### src/rtl/apb_master_32.sv
// APB4 requester: turns a valid/ready command into one APB transfer and returns a valid/ready response.
// Optional ACCESS-phase timeout abort is compiled in with `define APB_TIMEOUT_EN.
//
// state  | meaning
// IDLE   | ready for a command; o_req_ready high
// SETUP  | psel high, penable low, one cycle
// ACCESS | psel and penable high, waiting for pready
// RESP   | response held on o_rsp_* until i_rsp_ready
module apb_master_32 #(
  parameter int unsigned TIMEOUT_CYC = 256
) (
  input  logic        i_pclk,
  input  logic        i_presetn,
  input  logic        i_req_valid,
  output logic        o_req_ready,
  input  logic        i_req_write,
  input  logic [31:0] i_req_addr,
  input  logic [31:0] i_req_wdata,
  input  logic [3:0]  i_req_strb,
  input  logic [2:0]  i_req_prot,
  output logic        o_rsp_valid,
  input  logic        i_rsp_ready,
  output logic [31:0] o_rsp_rdata,
  output logic        o_rsp_err,
  output logic        o_psel,
  output logic        o_penable,
  output logic [31:0] o_paddr,
  output logic        o_pwrite,
  output logic [31:0] o_pwdata,
  output logic [2:0]  o_pprot,
  output logic [3:0]  o_pstrb,
  input  logic [31:0] i_prdata,
  input  logic        i_pready,
  input  logic        i_pslverr
);

  typedef enum logic [1:0] {IDLE, SETUP, ACCESS, RESP} state_e;

  state_e      state_q;
  logic        psel_q, penable_q, pwrite_q;
  logic [31:0] paddr_q, pwdata_q;
  logic [2:0]  pprot_q;
  logic [3:0]  pstrb_q;
  logic        rsp_valid_q, rsp_err_q;
  logic [31:0] rsp_rdata_q;

`ifdef APB_TIMEOUT_EN
  localparam logic [15:0] TO_LAST = 16'(TIMEOUT_CYC - 1);
  logic [15:0] wait_cnt_q;
`else
  logic timeout_unused;
  assign timeout_unused = (TIMEOUT_CYC != 0);
`endif

  always_ff @(posedge i_pclk or negedge i_presetn) begin
    if (!i_presetn) begin
      state_q     <= IDLE;
      psel_q      <= 1'b0;
      penable_q   <= 1'b0;
      pwrite_q    <= 1'b0;
      paddr_q     <= '0;
      pwdata_q    <= '0;
      pprot_q     <= '0;
      pstrb_q     <= '0;
      rsp_valid_q <= 1'b0;
      rsp_err_q   <= 1'b0;
      rsp_rdata_q <= '0;
`ifdef APB_TIMEOUT_EN
      wait_cnt_q  <= '0;
`endif
    end else begin
      case (state_q)
        IDLE: begin
          if (i_req_valid) begin
            state_q   <= SETUP;
            psel_q    <= 1'b1;
            penable_q <= 1'b0;
            paddr_q   <= i_req_addr;
            pwrite_q  <= i_req_write;
            pprot_q   <= i_req_prot;
            pwdata_q  <= i_req_write ? i_req_wdata : 32'h0;
            pstrb_q   <= i_req_write ? i_req_strb : 4'b0000;
          end
        end
        SETUP: begin
          state_q   <= ACCESS;
          penable_q <= 1'b1;
`ifdef APB_TIMEOUT_EN
          wait_cnt_q <= '0;
`endif
        end
        ACCESS: begin
          // pready has priority over a timeout firing in the same cycle
          if (i_pready) begin
            state_q     <= RESP;
            psel_q      <= 1'b0;
            penable_q   <= 1'b0;
            rsp_valid_q <= 1'b1;
            rsp_err_q   <= i_pslverr;
            rsp_rdata_q <= pwrite_q ? 32'h0 : i_prdata;
          end
`ifdef APB_TIMEOUT_EN
          else if (wait_cnt_q == TO_LAST) begin
            state_q     <= RESP;
            psel_q      <= 1'b0;
            penable_q   <= 1'b0;
            rsp_valid_q <= 1'b1;
            rsp_err_q   <= 1'b1;
            rsp_rdata_q <= 32'h0;
          end else begin
            wait_cnt_q <= wait_cnt_q + 16'd1;
          end
`endif
        end
        RESP: begin
          if (i_rsp_ready) begin
            state_q     <= IDLE;
            rsp_valid_q <= 1'b0;
          end
        end
        default: state_q <= IDLE;
      endcase
    end
  end

  assign o_req_ready = (state_q == IDLE);
  assign o_psel      = psel_q;
  assign o_penable   = penable_q;
  assign o_paddr     = paddr_q;
  assign o_pwrite    = pwrite_q;
  assign o_pwdata    = pwdata_q;
  assign o_pprot     = pprot_q;
  assign o_pstrb     = pstrb_q;
  assign o_rsp_valid = rsp_valid_q;
  assign o_rsp_err   = rsp_err_q;
  assign o_rsp_rdata = rsp_rdata_q;

endmodule
### config.mk
export PLATFORM = ihp-sg13g2
export DESIGN_NAME = apb_master_32
export DESIGN_NICKNAME = d
export VERILOG_FILES = /design/src/rtl/apb_master_32.sv
export SDC_FILE = /design/constraint.sdc
export NUM_CORES = 1
export LEC_CHECK = 0
export BUFFER_PORTS_ARGS = -buffer_cell sg13g2_buf_2
export CAP_MARGIN = 20
export CORE_ASPECT_RATIO = 2
export CORE_MARGIN = 24
export CORE_UTILIZATION = 30
export DETAILED_ROUTE_END_ITERATION = 10
export GPL_TIMING_DRIVEN = 0
export PLACE_DENSITY = 0.56
export REMOVE_ABC_BUFFERS = 1
export SYNTH_ARGS = -nofsm -noshare
export SYNTH_HDL_FRONTEND = slang
export SYNTH_SLANG_ARGS = --single-unit
### constraint.sdc
create_clock -name i_pclk -period 1.2 [get_ports i_pclk]
set_input_delay 0.24 -clock i_pclk [delete_from_list [all_inputs] [get_ports i_pclk]]
set_output_delay 0.24 -clock i_pclk [all_outputs]
set_load 0.02 [all_outputs]
==> results of run 1 <==
## critical path, stage by stage, from the launching register on
cell	delay [ns]
dfrbpq_2	0.21
buf_8	0.09
nand3b_1	0.12
buf_2	0.12
buf_1	0.11
buf_2	0.12
buf_2	0.12
o21ai_1	0.09
## registers in the layout, summed over array words and instances, names as in the netlist
register     flops
o_pwdata        32
o_rsp_err        1
o_pprot          3
o_penable        1
o_rsp_rdata     32
o_pwrite         1
o_pstrb          4
o_paddr         32
o_rsp_valid      1
state_q          2
o_psel           1
## cell families (layout without fill, tap and decap cells)
family                 after synthesis  in the layout
DFF                                110            110
and+or+nand+nor                    107            107
muxes                               74             74
AOI/OAI and AO/OA                   41             41
buffers and inverters               26            297
## repair_timing
action | CTS | global route
setup buffers | 2 | 2
hold endpoints to repair | 0 | 0
setup endpoints to repair | 88 | 63
cloned | 0 | 0
pin swaps | 2 | 0
hold buffers | 0 | 0
gates resized for setup | 26 | 7
## area by class of cell
class	count	area [µm²]	area share (%)
Timing Repair Buffer	275	2508	22.15
Multi-Input combinational cell	222	2644	23.35
Inverter	3	16.33	0.1442
Clock buffer	17	749.3	6.619
Sequential cell	110	5394	47.64
Clock inverter	2	10.89	0.09615
## metal layers
| layer | track usage [%] | part of all wire, % | vias to the layer above |
|---|---|---|---|
| Metal3 | 10.37 | 48 | 18 |
| Metal2 | 14.97 | 52 | 1557 |
| Metal4 | 0 | 0.68 | 0 |
| Metal1 | - | - | 1827 |
| Metal5 | 0 | 0 | - |
## how the worst max path moves through the flow
stage	to	cells after the start	start
CTS	o_pwdata[30]	6	state_q[0]
global placement	o_rsp_rdata[6]	2	state_q[1]
global route	o_rsp_rdata[31]	7	state_q[1]
floorplan	o_rsp_err	2	state_q[1]
finish	o_rsp_rdata[31]	7	state_q[1]
detailed placement	o_paddr[11]	7	state_q[0]
## placed cells by master, fill, tap and decap left out, types with 2 or more instances in the layout
master and count:
dfrbpq_2 3, mux2_2 3, buf_2 227, dfrbpq_1 107, a21oi_1 5, and2_1 36
mux2_1 71, buf_1 38, inv_1 5, buf_8 4, nand2b_1 32, nand2_1 33
buf_16 16, buf_4 7, o21ai_1 35, nand3b_1 2
## power by group
| part | total (mW) | switching (mW) | internal [mW] |
|---|---|---|---|
| logic | 4.80 | 2.48 | 2.32 |
| registers | 8.07 | 0.595 | 7.47 |
| clock network | 3.07 | 1.07 | 2.00 |
==> run_results.csv, run 1 <==
group,metric,value,unit
status,status,"finished with violations",
status,violations,"max-fanout violations",
worst_setup_path,arrival,1.27,ns
worst_setup_path,reg2reg_depth,7,
floorplanning,fp.dieArea,48200,µm²
drt,vias,3402,
timing,max_slew_margin,89.61,%
flow_run,maxCapViolCount,0,
placement,pre_cts_ws,-0.5432,ns
grt,grt_max_degree,17,
finish,nFillCells,1726,
clock_network,numCtsBuffers,17,
synthesis,synth.top_cells.by_area,"dfrbpq_1 63%, mux2_1 15%, buf_16 4.7%, and2_1 3.8%, o21ai_1 3.7%",
timing,layout_min_cycle_time,1.102,ns
synthesis,synth-warning-count,1,
clock_network,cts_sinks,110,
finish,nNetsFinal,739,
finish,stdcell_count,629,
timing,worst_clock_skew,0.004315,ns
synthesis,synth_comb_area_leader,"multiplexers",
drt,drc,0,
drt,wl_metal2,11.32,mm
synthesis,synth-seq-area-share,62.67,%
synthesis,synthSimpleGateAreaFrac,10.70,%
synthesis,synthMuxAreaShare,15.68,%
synthesis,yosys.area.top_type,"dfrbpq_1",
finish,insertedDiodeCount,0,
floorplanning,fp-row-count,62,
clock_network,cts_tree,"done",
synthesis,yosys-top-cells-count,"110 x dfrbpq_1, 71 x mux2_1, 36 x and2_1, 35 x o21ai_1, 33 x nand2_1",
synthesis,synth_flop_cell,"dfrbpq_1",
worst_setup_path,worst-path-max-fanout,8,
worst_setup_path,rr_startpoint,"state_q[1]",
drt,wl_metal4,149,µm
grt,grt_pass1_wl,31.69,mm
hold_path,hp-class,"in2reg",
hold_path,hold_start,"i_prdata[8]",
floorplanning,die_h,287.4,µm
power,p_leak,1127,nW
synthesis,synth_area,8598,µm²
finish,syn_to_final_growth,31.67,%
grt,grt_overflow_total,0,
timing,setup_viol,0,
drt,drt_iter0_markers,115,
worst_setup_path,cp-end-kind,"flip-flop",
timing,min_period_over_period,91.82,%
synthesis,synthXorXnorAreaFrac,0,%
power,report.power.total,15.94,mW
placement,dp_cells,608,
grt,antenna_found_initial,0,
floorplanning,die_w,167.7,µm
finish,drive_above_1_share,41.65,%
timing,hold_violations,0,
worst_setup_path,crit_type,"reg2reg",
power,power.density,1407,nW/µm²
drt,firstDrtPassIters,4,
synthesis,ys_types,19,
drt,ant_nets,0,
hold_path,holdPathStages,3,
placement,gp_congestion,0.5841,
timing,maxSlewViolCount,0,
drt,wl_per_cell,34.87,µm
clock_network,clkTransAtPathRegs,0.03,ns
grt,grt_usage,6.212,%
synthesis,yosysMostFrequentCell,"dfrbpq_1",
synthesis,syn_inst,358,
timing,rsz0062_at_grt,"no",
clock_network,cts_root_buf,"buf_8",
timing,drv_fanout,1,
finish,post-route-util,40.42,%
synthesis,syn_area_per_cell,24.02,µm²
timing,fin_ws,0.09814,ns
worst_setup_path,rr_endpoint,"o_rsp_rdata[31]",
timing,worst_slew_pin_slew,0.2606,ns
floorplanning,core,28010,µm²
timing,holdWs,0.1128,ns
floorplanning,taps,0,
placement,place_hpwl,18.13,mm
clock_network,cts_buffer_depth,2,
synthesis,synth_top_area_share,62.67,%
clock_network,worstSkewPairLatency,0.30,ns
placement,placed_cell_area,10430,µm²
timing,clock.fmax,0.9076,GHz
floorplanning,ios,219,
drt,wl,21.93,mm
drt,via_per_inst,5.409,
clock_network,h-tree-depth,4,
placement,port_buffers,218,
floorplanning,start_util,30.70,%
drt,dr_wl_metal3,10.47,mm
grt,grt_pass1_vias,3916,
power,peakVddDrop,0.01185,V
worst_setup_path,cp_data_required_time,1.37,ns
worst_setup_path,start_kind,"flip-flop",
timing,fin_tns_setup,0,ns
synthesis,synth-seq-cells,110,
synthesis,synth_compound_area_share,4.368,%
finish,final_area,11320,µm²
worst_setup_path,rrSetupSlack,0.1,ns
hold_path,hold_path_end,"o_rsp_rdata[8]",
Note: power is estimated with default switching activity, not from simulation.
==> run 2, diff against run 1 <==
--- a/config.mk
+++ b/config.mk
@@ -9,11 +9,12 @@
 export CAP_MARGIN = 20
 export CORE_ASPECT_RATIO = 2
 export CORE_MARGIN = 24
-export CORE_UTILIZATION = 30
+export CORE_UTILIZATION = 45
 export DETAILED_ROUTE_END_ITERATION = 10
 export GPL_TIMING_DRIVEN = 0
-export PLACE_DENSITY = 0.56
+export PLACE_DENSITY = 0.78
 export REMOVE_ABC_BUFFERS = 1
+export SKIP_CTS_REPAIR_TIMING = 1
 export SYNTH_ARGS = -nofsm -noshare
 export SYNTH_HDL_FRONTEND = slang
 export SYNTH_SLANG_ARGS = --single-unit
==> run 2 against run 1 <==
  * The flow still finishes with violations (max-fanout violations)
  * Via count is 4.9% higher
  * Power is 0.20% higher
  * Final cell count down 0.32%
  * Routed wire length decreased by 1.3%
  * Worst hold slack improved by 0.0087 ns
  * Count of clock-buffer cells in the layout is the same
  * Worst setup slack worse by 0.011 ns
  * Design area shrank 0.11%
  * Fmax shrank 1.0%
  * Register-to-register slack about the same
  * Critical path type unchanged
  * Critical endpoint is now o_pwrite
  * Largest power group unchanged
  * Highest routed layer unchanged
==> run_results.csv, run 2 (synthesis gave the netlist of run 1 again) <==
group,metric,value,unit
status,status,"finished with violations",
status,violations,"max-fanout violations",
floorplanning,die_w,145.7,µm
drt,drt_iter0_markers,153,
finish,syn_to_final_growth,31.53,%
finish,nNetsFinal,737,
grt,antenna_found_initial,0,
finish,nFillCells,921,
placement,place_hpwl,17.88,mm
finish,stdcell_count,627,
timing,worst_clock_skew,0.003653,ns
finish,insertedDiodeCount,0,
finish,post-route-util,60.20,%
floorplanning,ios,219,
power,p_leak,566.0,nW
worst_setup_path,cp_data_required_time,1.38,ns
clock_network,worstSkewPairLatency,0.30,ns
grt,grt_max_degree,17,
grt,grt_overflow_total,0,
placement,gp_congestion,0.5921,
worst_setup_path,worst-path-max-fanout,8,
clock_network,h-tree-depth,4,
timing,min_period_over_period,92.76,%
power,power.density,1412,nW/µm²
drt,wl,21.64,mm
flow_run,maxCapViolCount,0,
timing,worst_slew_pin_slew,0.2505,ns
drt,wl_per_cell,34.51,µm
finish,drive_above_1_share,41.47,%
drt,ant_nets,0,
floorplanning,start_util,45.77,%
timing,clock.fmax,0.8984,GHz
timing,hold_violations,0,
clock_network,cts_tree,"done",
drt,drc,0,
timing,maxSlewViolCount,0,
drt,vias,3568,
grt,grt_pass1_vias,3928,
finish,final_common_cell,"buf_2",
timing,drv_fanout,1,
drt,firstDrtPassIters,4,
timing,fin_tns_setup,0,ns
clock_network,clkTransAtPathRegs,0.03,ns
floorplanning,fp-row-count,51,
finish,final_cell_mix,"226 x buf_2, 109 x dfrbpq_1, 71 x mux2_1",
clock_network,cts_sinks,110,
floorplanning,taps,0,
worst_setup_path,cp-end-kind,"flip-flop",
timing,layout_min_cycle_time,1.113,ns
timing,setup_viol,0,
hold_path,hp-class,"in2reg",
floorplanning,fp.dieArea,35490,µm²
clock_network,cts_root_buf,"buf_8",
grt,grt_pass1_wl,31.43,mm
power,peakVddDrop,0.01348,V
drt,via_per_inst,5.691,
worst_setup_path,start_kind,"flip-flop",
grt,grt_usage,8.336,%
placement,dp_cells,608,
clock_network,numCtsBuffers,17,
timing,max_slew_margin,90.01,%
worst_setup_path,crit_type,"reg2reg",
floorplanning,core,18780,µm²
worst_setup_path,arrival,1.29,ns
floorplanning,die_h,243.5,µm
placement,port_buffers,218,
clock_network,cts_buffer_depth,2,
## run 2: cell types whose count changed in the layout (fill, tap and decap cells not counted), sizes merged
cell,before,now
buf,292,290
## run 2: worst paths after layout
kind	end	depth (start not counted)	from	slack (ns)
worst max-delay path	o_pwrite	7	state_q[0]	0.09
worst min-delay path	o_rsp_rdata[30]	3	i_prdata[30]	0.12
worst max register to register	o_pwrite	7	state_q[0]	0.09
worst min register to register	o_rsp_rdata[30]	2	o_rsp_rdata[30]	0.28
max in group asynchronous	o_pstrb[3]	5	i_presetn	0.22
min in group asynchronous	o_rsp_rdata[3]	3	i_presetn	0.41
## run 2: area by class of cell
class / count / area (µm²) / share of cell area [%]
Clock buffer: 17 / 749.3 / 6.626
Multi-Input combinational cell: 222 / 2644 / 23.38
Timing Repair Buffer: 273 / 2498 / 22.09
Clock inverter: 2 / 10.89 / 0.09626
Inverter: 3 / 16.33 / 0.1444
Sequential cell: 110 / 5391 / 47.67
## run 2: where the power goes
part / internal, mW / switching [mW]
Sequential: 7.47 / 0.609
Combinational: 2.29 / 2.58
Clock: 2.00 / 1.02
## run 2: worst max-delay path, cell delays in order, from the launching register on
cell,delay [ns]
dfrbpq_2,0.23
nor2_2,0.06
nand2_2,0.05
buf_2,0.11
buf_4,0.14
buf_2,0.13
buf_8,0.11
mux2_1,0.15
## run 2: layer usage
layer	GRT usage, %	wire (µm)	up-vias
Metal5	0	0	-
Metal3	12.92	9836	59
Metal4	0.5619	589	0
Metal2	20.90	11210	1685
Metal1	-	-	1824
## run 2: through the flow
step	power (mW)	hold WS, ns	area (µm²)	worst slack (ns)
2_1_floorplan	10.69	0.3217	8049	-0.8120
3_3_place_gp	12.75	0.2722	10030	-1.327
3_5_place_dp	12.91	0.2747	10430	-0.5438
4_1_cts	15.99	0.09793	11190	-0.5548
5_1_grt	16.68	0.09290	11310	-0.01341
6_report	15.97	0.1215	11310	0.08686
